$ cat src/rtl/write_buffer_pkg.sv
// Shared CPU types for the store write buffer.
// Holds the default address/data widths and the buffered store record.
// An instance may be built narrower than these defaults. Its unused upper
// record bits are then tied to zero.
package write_buffer_pkg;

  localparam int unsigned WB_ADDR_W = 32;
  localparam int unsigned WB_DATA_W = 32;

  typedef struct packed {
    logic [WB_ADDR_W-1:0] addr;
    logic [WB_DATA_W-1:0] data;
  } wb_entry_t;

endpackage

$ cat src/rtl/flex_counter.sv
// Up/down occupancy counter with synchronous clear.
// Ports:
//   CLK, nRST  - clock, asynchronous active-low reset
//   clear      - synchronous zero; has priority over counting
//   countup    - increment by one
//   countdown  - decrement by one (countup wins if both are high)
//   count      - current value
module flex_counter #(
  parameter int unsigned BITS = 4
) (
  input  logic            CLK,
  input  logic            nRST,
  input  logic            clear,
  input  logic            countup,
  input  logic            countdown,
  output logic [BITS-1:0] count
);

  logic [BITS-1:0] count_q, count_d;

  always_comb begin
    count_d = count_q;
    if (clear) begin
      count_d = '0;
    end else if (countup) begin
      count_d = count_q + BITS'(1);
    end else if (countdown) begin
      count_d = count_q - BITS'(1);
    end
  end

  always_ff @(posedge CLK or negedge nRST) begin
    if (!nRST) begin
      count_q <= '0;
    end else begin
      count_q <= count_d;
    end
  end

  assign count = count_q;

endmodule

$ cat src/rtl/write_buffer.sv
// Store write buffer: a circular FIFO of pending stores with
// first-word fall-through on the head. It also offers a store-to-load
// lookup that returns the youngest held store to the same address.
// Ports:
//   CLK, nRST              - clock, asynchronous active-low reset
//   clear                  - synchronous flush; beats push and pop
//   push/push_addr/push_data - enqueue; dropped when full
//   full, count            - occupancy status
//   out_valid/out_addr/out_data, out_ready - head entry handshake
//   lookup_addr -> lookup_hit/lookup_data   - pending-store check
module write_buffer
  import write_buffer_pkg::*;
#(
  parameter int unsigned DEPTH  = 4,
  parameter int unsigned ADDR_W = WB_ADDR_W,
  parameter int unsigned DATA_W = WB_DATA_W
) (
  input  logic                      CLK,
  input  logic                      nRST,
  input  logic                      clear,
  input  logic                      push,
  input  logic [ADDR_W-1:0]         push_addr,
  input  logic [DATA_W-1:0]         push_data,
  output logic                      full,
  output logic                      out_valid,
  output logic [ADDR_W-1:0]         out_addr,
  output logic [DATA_W-1:0]         out_data,
  input  logic                      out_ready,
  input  logic [ADDR_W-1:0]         lookup_addr,
  output logic                      lookup_hit,
  output logic [DATA_W-1:0]         lookup_data,
  output logic [$clog2(DEPTH):0]    count
);

  localparam int unsigned PW = $clog2(DEPTH);
  localparam int unsigned CW = PW + 1;

  // Entry storage is not reset; valid_q masks it from every output.
  wb_entry_t        mem_q [DEPTH];
  logic [DEPTH-1:0] valid_q, valid_d;
  logic [PW-1:0]    head_q, tail_q;
  logic [PW-1:0]    lk_idx;
  logic             push_acc, pop;

  function automatic wb_entry_t make_entry(input logic [ADDR_W-1:0] a,
                                           input logic [DATA_W-1:0] d);
    wb_entry_t e;
    e = '0;
    e.addr[ADDR_W-1:0] = a;
    e.data[DATA_W-1:0] = d;
    return e;
  endfunction

  // Status comes from the occupancy count alone. Pointers are equal both when
  // the buffer is empty and when it is full, so they cannot tell these apart.
  assign full      = (count == CW'(DEPTH));
  assign out_valid = (count != '0);
  assign push_acc  = push & ~full;
  assign pop       = out_valid & out_ready;

  flex_counter #(
    .BITS (CW)
  ) u_occupancy (
    .CLK       (CLK),
    .nRST      (nRST),
    .clear     (clear),
    .countup   (push_acc & ~pop),
    .countdown (pop & ~push_acc),
    .count     (count)
  );

  // Push and pop never hit the same slot. head equals tail only when the
  // buffer is empty (no pop then) or full (no accepted push then).
  always_comb begin
    valid_d = valid_q;
    if (push_acc) valid_d[tail_q] = 1'b1;
    if (pop)      valid_d[head_q] = 1'b0;
  end

  always_ff @(posedge CLK or negedge nRST) begin
    if (!nRST) begin
      head_q  <= '0;
      tail_q  <= '0;
      valid_q <= '0;
    end else if (clear) begin
      head_q  <= '0;
      tail_q  <= '0;
      valid_q <= '0;
    end else begin
      if (push_acc) tail_q <= tail_q + PW'(1);
      if (pop)      head_q <= head_q + PW'(1);
      valid_q <= valid_d;
    end
  end

  always_ff @(posedge CLK) begin
    if (push_acc && !clear) begin
      mem_q[tail_q] <= make_entry(push_addr, push_data);
    end
  end

  assign out_addr = mem_q[head_q].addr[ADDR_W-1:0];
  assign out_data = mem_q[head_q].data[DATA_W-1:0];

  // Scan from oldest (head) to youngest; a later match overrides, so the
  // youngest matching store supplies the data.
  always_comb begin
    lookup_hit  = 1'b0;
    lookup_data = '0;
    lk_idx      = '0;
    for (int unsigned i = 0; i < DEPTH; i++) begin
      lk_idx = head_q + PW'(i);
      if (valid_q[lk_idx] && (mem_q[lk_idx].addr[ADDR_W-1:0] == lookup_addr)) begin
        lookup_hit  = 1'b1;
        lookup_data = mem_q[lk_idx].data[DATA_W-1:0];
      end
    end
  end

endmodule

$ cat config.mk
export PLATFORM = ihp-sg13g2
export DESIGN_NAME = write_buffer
export DESIGN_NICKNAME = d
export VERILOG_FILES = /design/src/rtl/write_buffer_pkg.sv /design/src/rtl/flex_counter.sv /design/src/rtl/write_buffer.sv
export SDC_FILE = /design/constraint.sdc
export NUM_CORES = 1
export LEC_CHECK = 0
export BUFFER_PORTS_ARGS = -buffer_cell sg13g2_buf_2
export CORE_MARGIN = 22
export CORE_UTILIZATION = 25
export CTS_CLUSTER_SIZE = 5
export DETAILED_ROUTE_END_ITERATION = 10
export PLACE_DENSITY = 0.44
export SYNTH_ARGS = -nofsm -noshare
export SYNTH_HDL_FRONTEND = slang
export SYNTH_SLANG_ARGS = --single-unit
$ cat constraint.sdc
create_clock -name CLK -period 1.9 [get_ports CLK]
set_input_delay 0.285 -clock CLK [delete_from_list [all_inputs] [get_ports CLK]]
set_output_delay 0.285 -clock CLK [all_outputs]
set_load 0.1 [all_outputs]
==> results.py, run 1 <==
metrics = {
    "power": {
        "p_seq_frac": 0.376,
        "power_density_nw_per_um2": 533,
        "irDropWorstVdd_v": 0.00937,
        "power_frac_comb": 0.366,
        "intPower_uw": 20100,
        "power.leakage_uw": 6.17,
        "switching_share": 0.283,
        "p_sw_uw": 7920,
        "p_clk_frac": 0.258,
    },
    "timing": {
        "period_minus_slack_ps": 3050,
        "fin_crit_sh": 1.61,
        "setup_ws_ps": -1150,
        "fmax_ghz": 0.328,
        "drv_fanout": 0,
        "rsz0062_at_grt": "true",
        "drv_slew": 0,
        "hold_viol_final": 0,
        "tightest_slew_ps": 316,
        "slew_headroom": 0.874,
        "fin_skew_ps": 8.14,
        "setup_viol": 33,
    },
    "yosys": {
        "ys.flop_type": "dfrbpq_1",
        "synth_most_common_cell": "mux2_1",
        "yosys_register_bits": 267,
        "netlist_top_cells_area": "dfrbpq_1 36%, mux2_1 25%, mux4_1 8.8%",
        "synth.top_cell.area_share": 0.363,
        "ys_seq_area_frac": 0.363,
        "synth.distinct_cells": 38,
        "synthCells": 1881,
        "ys_top_cells_by_count": "493 x mux2_1, 267 x dfrbpq_1, 145 x nor2_1",
        "yosysTopAreaCell": "dfrbpq_1",
        "ys_warn_count": 1,
        "synth_area_um2": 36100,
        "syn_avg_cell_area_um2": 19.2,
    },
    "final_layout": {
        "nFillCells": 8993,
        "stdcell_count": 2972,
        "area_growth_pct": 45.4,
        "n_antenna_cell": 0,
        "layout.nets": 3066,
        "drive_gt1_frac": 0.211,
        "finalInstanceArea_um2": 52500,
    },
    "placed_design": {
        "hpwl_um": 86600,
        "place_area_um2": 47400,
        "dp_cells": 2854,
        "gp_congestion": 0.530,
        "port-buffer-count": 202,
    },
    "drt": {
        "initialDrtViolationCount": 828,
        "drtPass1Iterations": 5,
        "routedWlPerCell_um": 35.5,
        "drc": 0,
        "viasPerCell": 5.96,
        "antenna_left": 0,
        "vias": 17700,
        "wirelength_um": 106000,
    },
    "clock_network": {
        "cts_tree": "built",
        "clkSlewWorstSetupHoldPaths_ps": 20,
        "clkLatencyLatePin_ps": 290,
        "cts-root-buf": "buf_16",
        "cts_buffers": 63,
        "cts_max_path_buffers": 3,
        "htreeDepth": 3,
        "postCtsHoldBufs": 0,
        "cts.sinks": 267,
    },
    "setup_path": {
        "crit_arrival_ps": 2770,
        "critical_path_class": "register to primary output",
        "worst_ep_required_time_ps": 1620,
        "end_kind": "primary output",
        "critPathMaxFanout": 8,
        "startpoint_type": "register",
    },
    "floorplanning": {
        "num_io_pins": 203,
        "core_area_um2": 144000,
        "taps": 0,
        "num_rows": 100,
        "start_util": 0.251,
        "dieArea_um2": 180000,
        "die_w_um": 424,
        "fp.dieH_um": 424,
    },
    "hold_path": {
        "hold_class": "input pin to register",
    },
    "grt": {
        "grt_usage": 0.0754,
        "grt_overflow": 0,
        "grt_pass1_vias": 19100,
        "antenna_found_initial": 0,
        "grt_max_degree": 9,
        "grt_pass1_wl_um": 152000,
    },
    "flow_run": {
        "cap_viol_max_count": 0,
    },
    "status": {
        "violations": "negative setup slack",
        "status": "complete, but fails checks",
    },
}
[cell families (layout without fill, tap and decap cells)]
kind of cell           after synthesis  in the layout  share of synthesized area
multiplexers                       588            588                      0.342
XOR/XNOR                            95             95                     0.0382
AND/OR/NAND/NOR                    430            430                      0.103
flip-flops                         267            267                      0.363
buffers and inverters              267           1103                     0.0837
other                                1            256                   0.000201
AO/OA/AOI/OAI                      233            233                     0.0702
[area by class of cell]
cell class | count | area (µm²) | share of cell area
multi-input cells | 1346 | 20300 | 0.386
repair buffers | 941 | 13800 | 0.262
flip-flops and latches | 267 | 13100 | 0.249
clock buffers | 72 | 3020 | 0.0575
tie cells | 256 | 1860 | 0.0354
inverters | 90 | 515 | 0.00982
[power groups by stage]
stage | Clock, µW | Combinational, µW | Sequential [µW]
floorplan | 0 | 5760 | 10300
global placement | 0 | 9750 | 10500
detailed placement | 0 | 9790 | 10600
CTS | 7320 | 10000 | 10500
global route | 7580 | 10900 | 10700
finish | 7210 | 10200 | 10500
[final timing paths]
path                                                   from                               end  slack (ps)  cells after the start
setup / recovery                      head_q[0]$_DFFE_PN0P_                    lookup_data[0]       -1150                     16
hold / removal                                        clear  u_occupancy.count[0]$_DFFE_PN0P_         180                      2
setup reg to reg           u_occupancy.count[1]$_DFFE_PN0P_             mem_q[0][3]$_DFFE_PP_         250                      8
hold reg to reg                      mem_q[0][54]$_DFFE_PP_            mem_q[0][54]$_DFFE_PP_         330                      1
max in group asynchronous                              nRST             head_q[0]$_DFFE_PN0P_        1390                      2
min in group asynchronous                              nRST  u_occupancy.count[0]$_DFFE_PN0P_         190                      1
[cell usage in the layout (no fill, tap or decap), types with 2 or more instances in the layout]
| cell type | n |
|---|---|
| buf_1 | 475 |
| mux2_1 | 471 |
| dfrbpq_1 | 265 |
| tiehi | 256 |
| buf_2 | 207 |
| buf_16 | 187 |
| nor2_1 | 144 |
| buf_8 | 96 |
| xnor2_1 | 92 |
| mux4_1 | 83 |
| inv_1 | 80 |
| nor3_1 | 68 |
| o21ai_1 | 64 |
| nand2_1 | 62 |
| nand3_1 | 52 |
| buf_4 | 48 |
| a21oi_1 | 45 |
| a221oi_1 | 43 |
| mux2_2 | 34 |
| a21o_1 | 33 |
| a22oi_1 | 32 |
| nand4_1 | 25 |
| and2_1 | 16 |
| a21oi_2 | 15 |
| or2_1 | 15 |
| nor4_2 | 13 |
| nor3_2 | 10 |
| inv_2 | 8 |
| nand2b_1 | 6 |
| nor4_1 | 4 |
| nor2b_1 | 3 |
| and4_1 | 3 |
| or4_1 | 3 |
| xor2_1 | 3 |
| inv_4 | 2 |
| nor2_2 | 2 |
| or3_1 | 2 |
| dfrbpq_2 | 2 |
[registers in the layout, summed over array words and instances, names as in the netlist]
register / flops
mem_q: 256
valid_q: 4
u_occupancy.count: 3
head_q: 2
tail_q: 2
[repair_timing]
action                     CTS  global route
pin swaps                   15            36
cloned                       0             0
resized for setup          133           106
setup buffers               14            44
setup endpoints to repair   77            64
[stage by stage]
| step | setup WS (ps) | setup TNS [ps] | utilization | power, µW | hold slack, ps |
|---|---|---|---|---|---|
| 2_1_floorplan | -877 | -27420 | - | 16100 | 280 |
| 3_3_place_gp | -1020 | -35630 | 0.330 | 20300 | 320 |
| 3_5_place_dp | -1030 | -36080 | 0.330 | 20400 | 330 |
| 4_1_cts | -1260 | -40010 | 0.357 | 27900 | 108 |
| 5_1_grt | -1370 | -44220 | 0.366 | 29200 | 115 |
| 6_report | -1150 | -35720 | 0.366 | 28000 | 179 |
[critical path, cell delays in order (launching register included)]
cell and delay (ps):
dfrbpq_2 210, buf_4 120, buf_8 90, buf_8 80, mux2_2 200, mux2_2 160
a22oi_1 110, nand3_1 110, nor3_2 140, nand4_1 320, buf_8 190, buf_8 90
nor3_1 110, a221oi_1 100, o21ai_1 190, buf_2 150, buf_16 90
[metal layers]
layer,up-vias,GRT usage,part of all wire,wire (µm)
Metal5,-,0,0.000047,5
Metal3,359,0.129,0.47,49400
Metal4,2,0.00180,0.026,2790
Metal2,8274,0.175,0.51,53500
Metal1,9086,-,-,-
Note: power is estimated with default switching activity, not from simulation.
==> inputs of run 2 (changes only) <==
--- a/config.mk
+++ b/config.mk
@@ -10,7 +10,9 @@
 export CORE_UTILIZATION = 25
 export CTS_CLUSTER_SIZE = 5
 export DETAILED_ROUTE_END_ITERATION = 10
-export PLACE_DENSITY = 0.44
+export GPL_TIMING_DRIVEN = 0
+export PLACE_DENSITY = 0.43
+export RECOVER_POWER = 100
 export SYNTH_ARGS = -nofsm -noshare
 export SYNTH_HDL_FRONTEND = slang
 export SYNTH_SLANG_ARGS = --single-unit
==> constraint.sdc (replaced) <==
create_clock -name CLK -period 3.9 [get_ports CLK]
set_input_delay 0.585 -clock CLK [delete_from_list [all_inputs] [get_ports CLK]]
set_output_delay 0.585 -clock CLK [all_outputs]
set_load 0.1 [all_outputs]
==> run 2 against run 1 <==
  * The run now ends clean
  * Total power down 55%
  * Via count shrank 3.4%
  * Register-to-register slack better by 910 ps
  * Routed wire length rose by 18%
  * First-iteration DRC count rose by 30%
  * Sequential power shrank 50%
  * Non-clock buffer count fell by 413
  * Combinational power fell by 63%
  * Critical path type unchanged
==> results.py, run 2 (same netlist as run 1, synthesis figures left out) <==
metrics = {
    "timing": {
        "drv_fanout": 0,
        "slew_headroom": 0.776,
        "fmax_ghz": 0.268,
        "fin_setup_tns_ps": 0,
        "whs_ps": 328,
        "setup_viol": 0,
        "tightest_slew_ps": 562,
        "fin_skew_ps": 9.10,
        "drv_slew": 0,
        "period_minus_slack_ps": 3730,
        "fin_crit_sh": 0.957,
        "hold_viol_final": 0,
    },
    "drt": {
        "drc": 0,
        "routedWlPerCell_um": 49.0,
        "antenna_left": 0,
        "initialDrtViolationCount": 1079,
        "vias": 17100,
        "wirelength_um": 125000,
        "drtPass1Iterations": 5,
        "viasPerCell": 6.71,
    },
    "grt": {
        "grt_max_degree": 9,
        "grt_overflow": 0,
        "grt_usage": 0.0885,
        "antenna_found_initial": 1,
        "grt_pass1_wl_um": 169000,
        "grt_pass1_vias": 17600,
    },
    "clock_network": {
        "cts_max_path_buffers": 3,
        "cts_tree": "built",
        "cts-root-buf": "buf_16",
        "clkLatencyLatePin_ps": 290,
        "cts_buffers": 63,
        "clkSlewWorstSetupHoldPaths_ps": 20,
        "cts.sinks": 267,
        "htreeDepth": 3,
    },
    "power": {
        "power.leakage_uw": 6.45,
        "power_density_nw_per_um2": 276,
        "irDropWorstVdd_v": 0.00403,
    },
    "setup_path": {
        "crit_arrival_ps": 3150,
        "reg2reg_depth": 19,
        "rrSetupSlack_ps": 1160,
        "critical_path_class": "register to primary output",
        "r2r_end": "valid_q[0]$_DFF_PN0_",
        "end_kind": "primary output",
        "reg2reg_from": "head_q[1]$_DFFE_PN0P_",
        "worst_ep_required_time_ps": 3310,
        "startpoint_type": "register",
        "critPathMaxFanout": 8,
    },
    "floorplanning": {
        "start_util": 0.251,
        "die_w_um": 424,
        "num_io_pins": 203,
        "taps": 0,
        "dieArea_um2": 180000,
        "fp.dieH_um": 424,
        "core_area_um2": 144000,
        "num_rows": 100,
    },
    "final_layout": {
        "layout.nets": 2653,
        "final_common_cell": "mux2_1",
        "stdcell_count": 2553,
        "largest_reg_flops": 256,
        "n_antenna_cell": 0,
        "final_cell_mix": "489 x mux2_1, 266 x dfrbpq_1, 256 x tiehi",
        "area_growth_pct": 25.3,
        "drive_gt1_frac": 0.172,
        "postLayoutCoreUtil": 0.315,
        "max_flop_register": "mem_q",
    },
    "status": {
        "status": "complete, no violations",
    },
    "placed_design": {
        "dp_cells": 2446,
        "gp_congestion": 0.588,
        "hpwl_um": 102000,
        "port-buffer-count": 176,
    },
    "hold_path": {
        "min_delay_path_depth": 1,
        "min-delay-start": "mem_q[2][38]$_DFFE_PP_",
        "hold_end": "mem_q[2][38]$_DFFE_PP_",
        "hold_class": "register to register",
    },
    "flow_run": {
        "cap_viol_max_count": 0,
    },
}
run 2: final cells by class:
type | count | area [µm²]
fill | 9388 | 98300
multi-input combinational | 1346 | 20100
sequential | 267 | 13100
timing repair buffer | 352 | 4140
clock buffer | 66 | 2970
buffer | 176 | 2550
tie | 256 | 1860
inverter | 90 | 515
run 2: worst max path at each step:
| stage | from | endpoint | cells after the start |
|---|---|---|---|
| after floorplan | head_q[0]$_DFFE_PN0P_ | lookup_data[10] | 14 |
| after global placement | lookup_addr[1] | lookup_data[4] | 13 |
| after detailed placement | head_q[0]$_DFFE_PN0P_ | lookup_data[4] | 20 |
| after CTS | head_q[1]$_DFFE_PN0P_ | lookup_data[29] | 21 |
| after global routing | head_q[0]$_DFFE_PN0P_ | lookup_data[4] | 20 |
| final | head_q[0]$_DFFE_PN0P_ | lookup_data[23] | 19 |
run 2: routing by layer:
metal	vias to the layer above	routed length, µm	global-route usage	share of wire
Metal2	8246	61500	0.206	0.49
Metal5	-	416	0	0.0033
Metal3	609	57600	0.148	0.46
Metal1	8231	-	-	-
Metal4	32	5450	0.00546	0.044
run 2: per-stage QoR:
step	cell area (µm²)	worst slack, ps	total power (µW)
global placement	39500	380	8810
floorplan	37900	621	7800
global route	45200	-9.10	13000
detailed placement	40500	-1430	8900
finish	45200	167	12500
CTS	44600	1.55	12500
run 2: timing repair:
action | CTS | global route
setup buffers | 12 | 30
endpoints found under the hold margin | 0 | 0
resized for setup | 200 | 75
pin swaps | 32 | 34
setup endpoints to repair | 90 | 43
hold buffers | 0 | 0
run 2: worst max-delay path, cell delays in order, from the launching register on:
cell	delay [ps]
dfrbpq_2	200
buf_16	90
buf_16	70
buf_16	80
buf_16	80
buf_16	80
mux2_1	170
mux2_1	150
xnor2_1	130
nand4_1	220
nor4_2	410
buf_8	190
buf_8	80
buf_8	70
buf_2	130
nand3_1	100
nor3_1	120
a221oi_1	120
o21ai_1	150
buf_4	210
run 2: report_power, final:
group          total (µW)  switching, µW  internal (µW)
clock                3500           1070           2430
combinational        3800           2170           1630
sequential           5200            489           4710
total               12500           3720           8770
==> inputs of run 3 (changes only) <==
--- a/config.mk
+++ b/config.mk
@@ -11,8 +11,8 @@
 export CTS_CLUSTER_SIZE = 5
 export DETAILED_ROUTE_END_ITERATION = 10
 export GPL_TIMING_DRIVEN = 0
-export PLACE_DENSITY = 0.43
-export RECOVER_POWER = 100
+export PLACE_DENSITY = 0.44
+export SETUP_SLACK_MARGIN = 0.5
 export SYNTH_ARGS = -nofsm -noshare
 export SYNTH_HDL_FRONTEND = slang
 export SYNTH_SLANG_ARGS = --single-unit
==> constraint.sdc (replaced) <==
create_clock -name CLK -period 3.2 [get_ports CLK]
set_input_delay 0.48 -clock CLK [delete_from_list [all_inputs] [get_ports CLK]]
set_output_delay 0.48 -clock CLK [all_outputs]
set_load 0.1 [all_outputs]
==> run 3 against run 2 <==
  * The flow now finishes with violations (negative setup slack)
  * Final area rose by 6.4%
  * Sequential cell count stayed put
  * Combinational power increased by 29%
  * Core utilization grew 2.0 points
  * Largest cell class unchanged
  * Critical endpoint is now lookup_data[1]
==> results.py, run 3 (same netlist as run 1, synthesis figures left out) <==
metrics = {
    "final_layout": {
        "final_cell_mix": "470 x mux2_1, 265 x dfrbpq_1, 256 x tiehi",
        "final_common_cell": "mux2_1",
        "max_flop_register": "mem_q",
        "layout.nets": 2707,
        "drive_gt1_frac": 0.226,
        "area_growth_pct": 33.3,
        "n_antenna_cell": 0,
        "largest_reg_flops": 256,
    },
    "setup_path": {
        "path_cells": "buf_16, buf_16, buf_16, buf_16, buf_16, mux2_1, mux2_2, xnor2_1, nand4_1, nor4_2, buf_8, buf_16, buf_16, nand3_1, nor3_2, a221oi_1, o21ai_1, buf_8",
        "rrSetupSlack_ps": 710,
        "cp_slowest_stage_delay_ps": 400,
        "critPathMaxFanout": 7,
        "r2r_end": "mem_q[1][46]$_DFFE_PP_",
        "worst_ep_required_time_ps": 2720,
        "end_kind": "primary output",
        "reg2reg_depth": 12,
        "worstSetupEndpoint": "lookup_data[1]",
        "worstSetupStartpoint": "head_q[0]$_DFFE_PN0P_",
        "startpoint_type": "register",
        "critical_path_class": "register to primary output",
        "crit_top_cell": "buf_16",
        "slowest_stage": "nor4_2",
        "reg2reg_from": "u_occupancy.count[0]$_DFFE_PN0P_",
        "crit_arrival_ps": 3160,
    },
    "timing": {
        "drv_fanout": 0,
        "period_minus_slack_ps": 3640,
        "setup_viol": 33,
        "fin_setup_tns_ps": -9990,
        "hold_viol_final": 0,
        "drv_slew": 0,
        "tightest_slew_ps": 487,
        "rsz0062_at_grt": "true",
        "fmax_ghz": 0.275,
        "slew_headroom": 0.806,
        "fin_crit_sh": 1.14,
        "setup_ws_ps": -438,
        "fin_skew_ps": 12.5,
    },
    "floorplanning": {
        "start_util": 0.251,
        "num_rows": 100,
        "fp.dieH_um": 424,
        "core_area_um2": 144000,
        "die_w_um": 424,
        "dieArea_um2": 180000,
        "taps": 0,
        "num_io_pins": 203,
    },
    "grt": {
        "grt_max_degree": 9,
        "grt_pass1_wl_um": 171000,
        "grt_overflow": 0,
        "antenna_found_initial": 1,
        "grt_pass1_vias": 18100,
        "grt_usage": 0.0892,
    },
    "drt": {
        "wirelength_um": 126000,
        "routedWlPerCell_um": 48.2,
        "vias": 17500,
        "antenna_left": 0,
        "viasPerCell": 6.69,
        "drtPass1Iterations": 5,
        "drc": 0,
        "initialDrtViolationCount": 1322,
    },
    "hold_path": {
        "hold_class": "register to register",
    },
    "placed_design": {
        "gp_congestion": 0.551,
        "hpwl_um": 101000,
        "port-buffer-count": 176,
        "pre_cts_ws_ps": -1800,
    },
    "clock_network": {
        "clkSlewWorstSetupHoldPaths_ps": 20,
        "cts_buffers": 63,
        "clkLatencyLatePin_ps": 290,
        "cts.sinks": 267,
        "postCtsHoldBufs": 0,
        "cts-root-buf": "buf_16",
        "cts_tree": "built",
        "cts_max_path_buffers": 3,
        "htreeDepth": 3,
    },
    "power": {
        "irDropWorstVdd_v": 0.00501,
        "power.leakage_uw": 6.36,
        "power_density_nw_per_um2": 323,
    },
    "flow_run": {
        "cap_viol_max_count": 0,
    },
    "status": {
        "status": "complete, but fails checks",
        "violations": "negative setup slack",
    },
}
-- run 3: changes by cell type in the layout (fill, tap and decap cells not counted), moves of 7 or more --
cell     change
nor3_1      -19
buf_2       +29
mux2_2      +19
a21oi_1      -7
a21oi_2      +7
mux2_1      -19
buf_1       -39
buf_16      +41
buf_8       +40
nor3_2      +19
buf_4       -11
-- run 3: layer usage --
metal	track usage	wire, µm	share of wire
Metal2	0.207	61000	0.48
Metal5	0.000587	312	0.0025
Metal4	0.00570	6380	0.051
Metal3	0.150	58300	0.46
-- run 3: area by class of cell --
type                            instances  area (µm²)
Fill cell                            9179       95400
Multi-Input combinational cell       1346       20300
Sequential cell                       267       13100
Timing Repair Buffer                  405        6070
Buffer                                177        3200
Clock buffer                           72        3020
Tie cell                              256        1860
Inverter                               90         539
-- run 3: critical path, delay by kind of cell, from the launching register on --
family / cells / cell delay (ps)
xor gates and xnor gates: 1 / 100
buffers and inverters: 9 / 910
muxes: 2 / 340
DFF: 1 / 200
AOI/OAI and AO/OA: 2 / 390
and+or+nand+nor: 4 / 900
-- run 3: stage by stage --
step / hold WS [ps] / total power, µW / cell area [µm²] / instances / utilization
4_1_cts: 328 / 15500 / 47500 / 2589 / 0.331
3_5_place_dp: 325 / 10900 / 40500 / 2446 / 0.282
2_1_floorplan: 280 / 9520 / 38000 / 2136 / -
5_1_grt: 329 / 16100 / 48100 / 2613 / 0.335
6_report: 332 / 15600 / 48100 / 2613 / 0.335
3_3_place_gp: 322 / 10700 / 39600 / 2312 / 0.276
-- run 3: where the power goes --
group / total (µW) / internal, µW / switching, µW
combinational: 4920 / 2210 / 2700
clock: 4290 / 2990 / 1300
sequential: 6340 / 5740 / 599
total: 15600 / 10900 / 4610
-- run 3: worst min path at each step --
stage                                 startpoint                endpoint  slack [ps]  cells past startpoint
after floorplan             valid_q[1]$_DFF_PN0_    valid_q[1]$_DFF_PN0_         280                      2
after global placement    mem_q[1][42]$_DFFE_PP_  mem_q[1][42]$_DFFE_PP_         320                      1
after detailed placement  mem_q[0][63]$_DFFE_PP_  mem_q[0][63]$_DFFE_PP_         330                      1
after CTS                          push_data[20]  mem_q[3][20]$_DFFE_PP_         330                      2
after global routing               push_data[14]  mem_q[1][14]$_DFFE_PP_         330                      2
final                     mem_q[3][51]$_DFFE_PP_  mem_q[3][51]$_DFFE_PP_         330                      1
-- run 3: timing repair --
item                       in CTS  in global routing
setup endpoints to repair     102                 73
pin swaps                      74                 86
setup buffers                  71                 24
gates resized for setup       448                 36
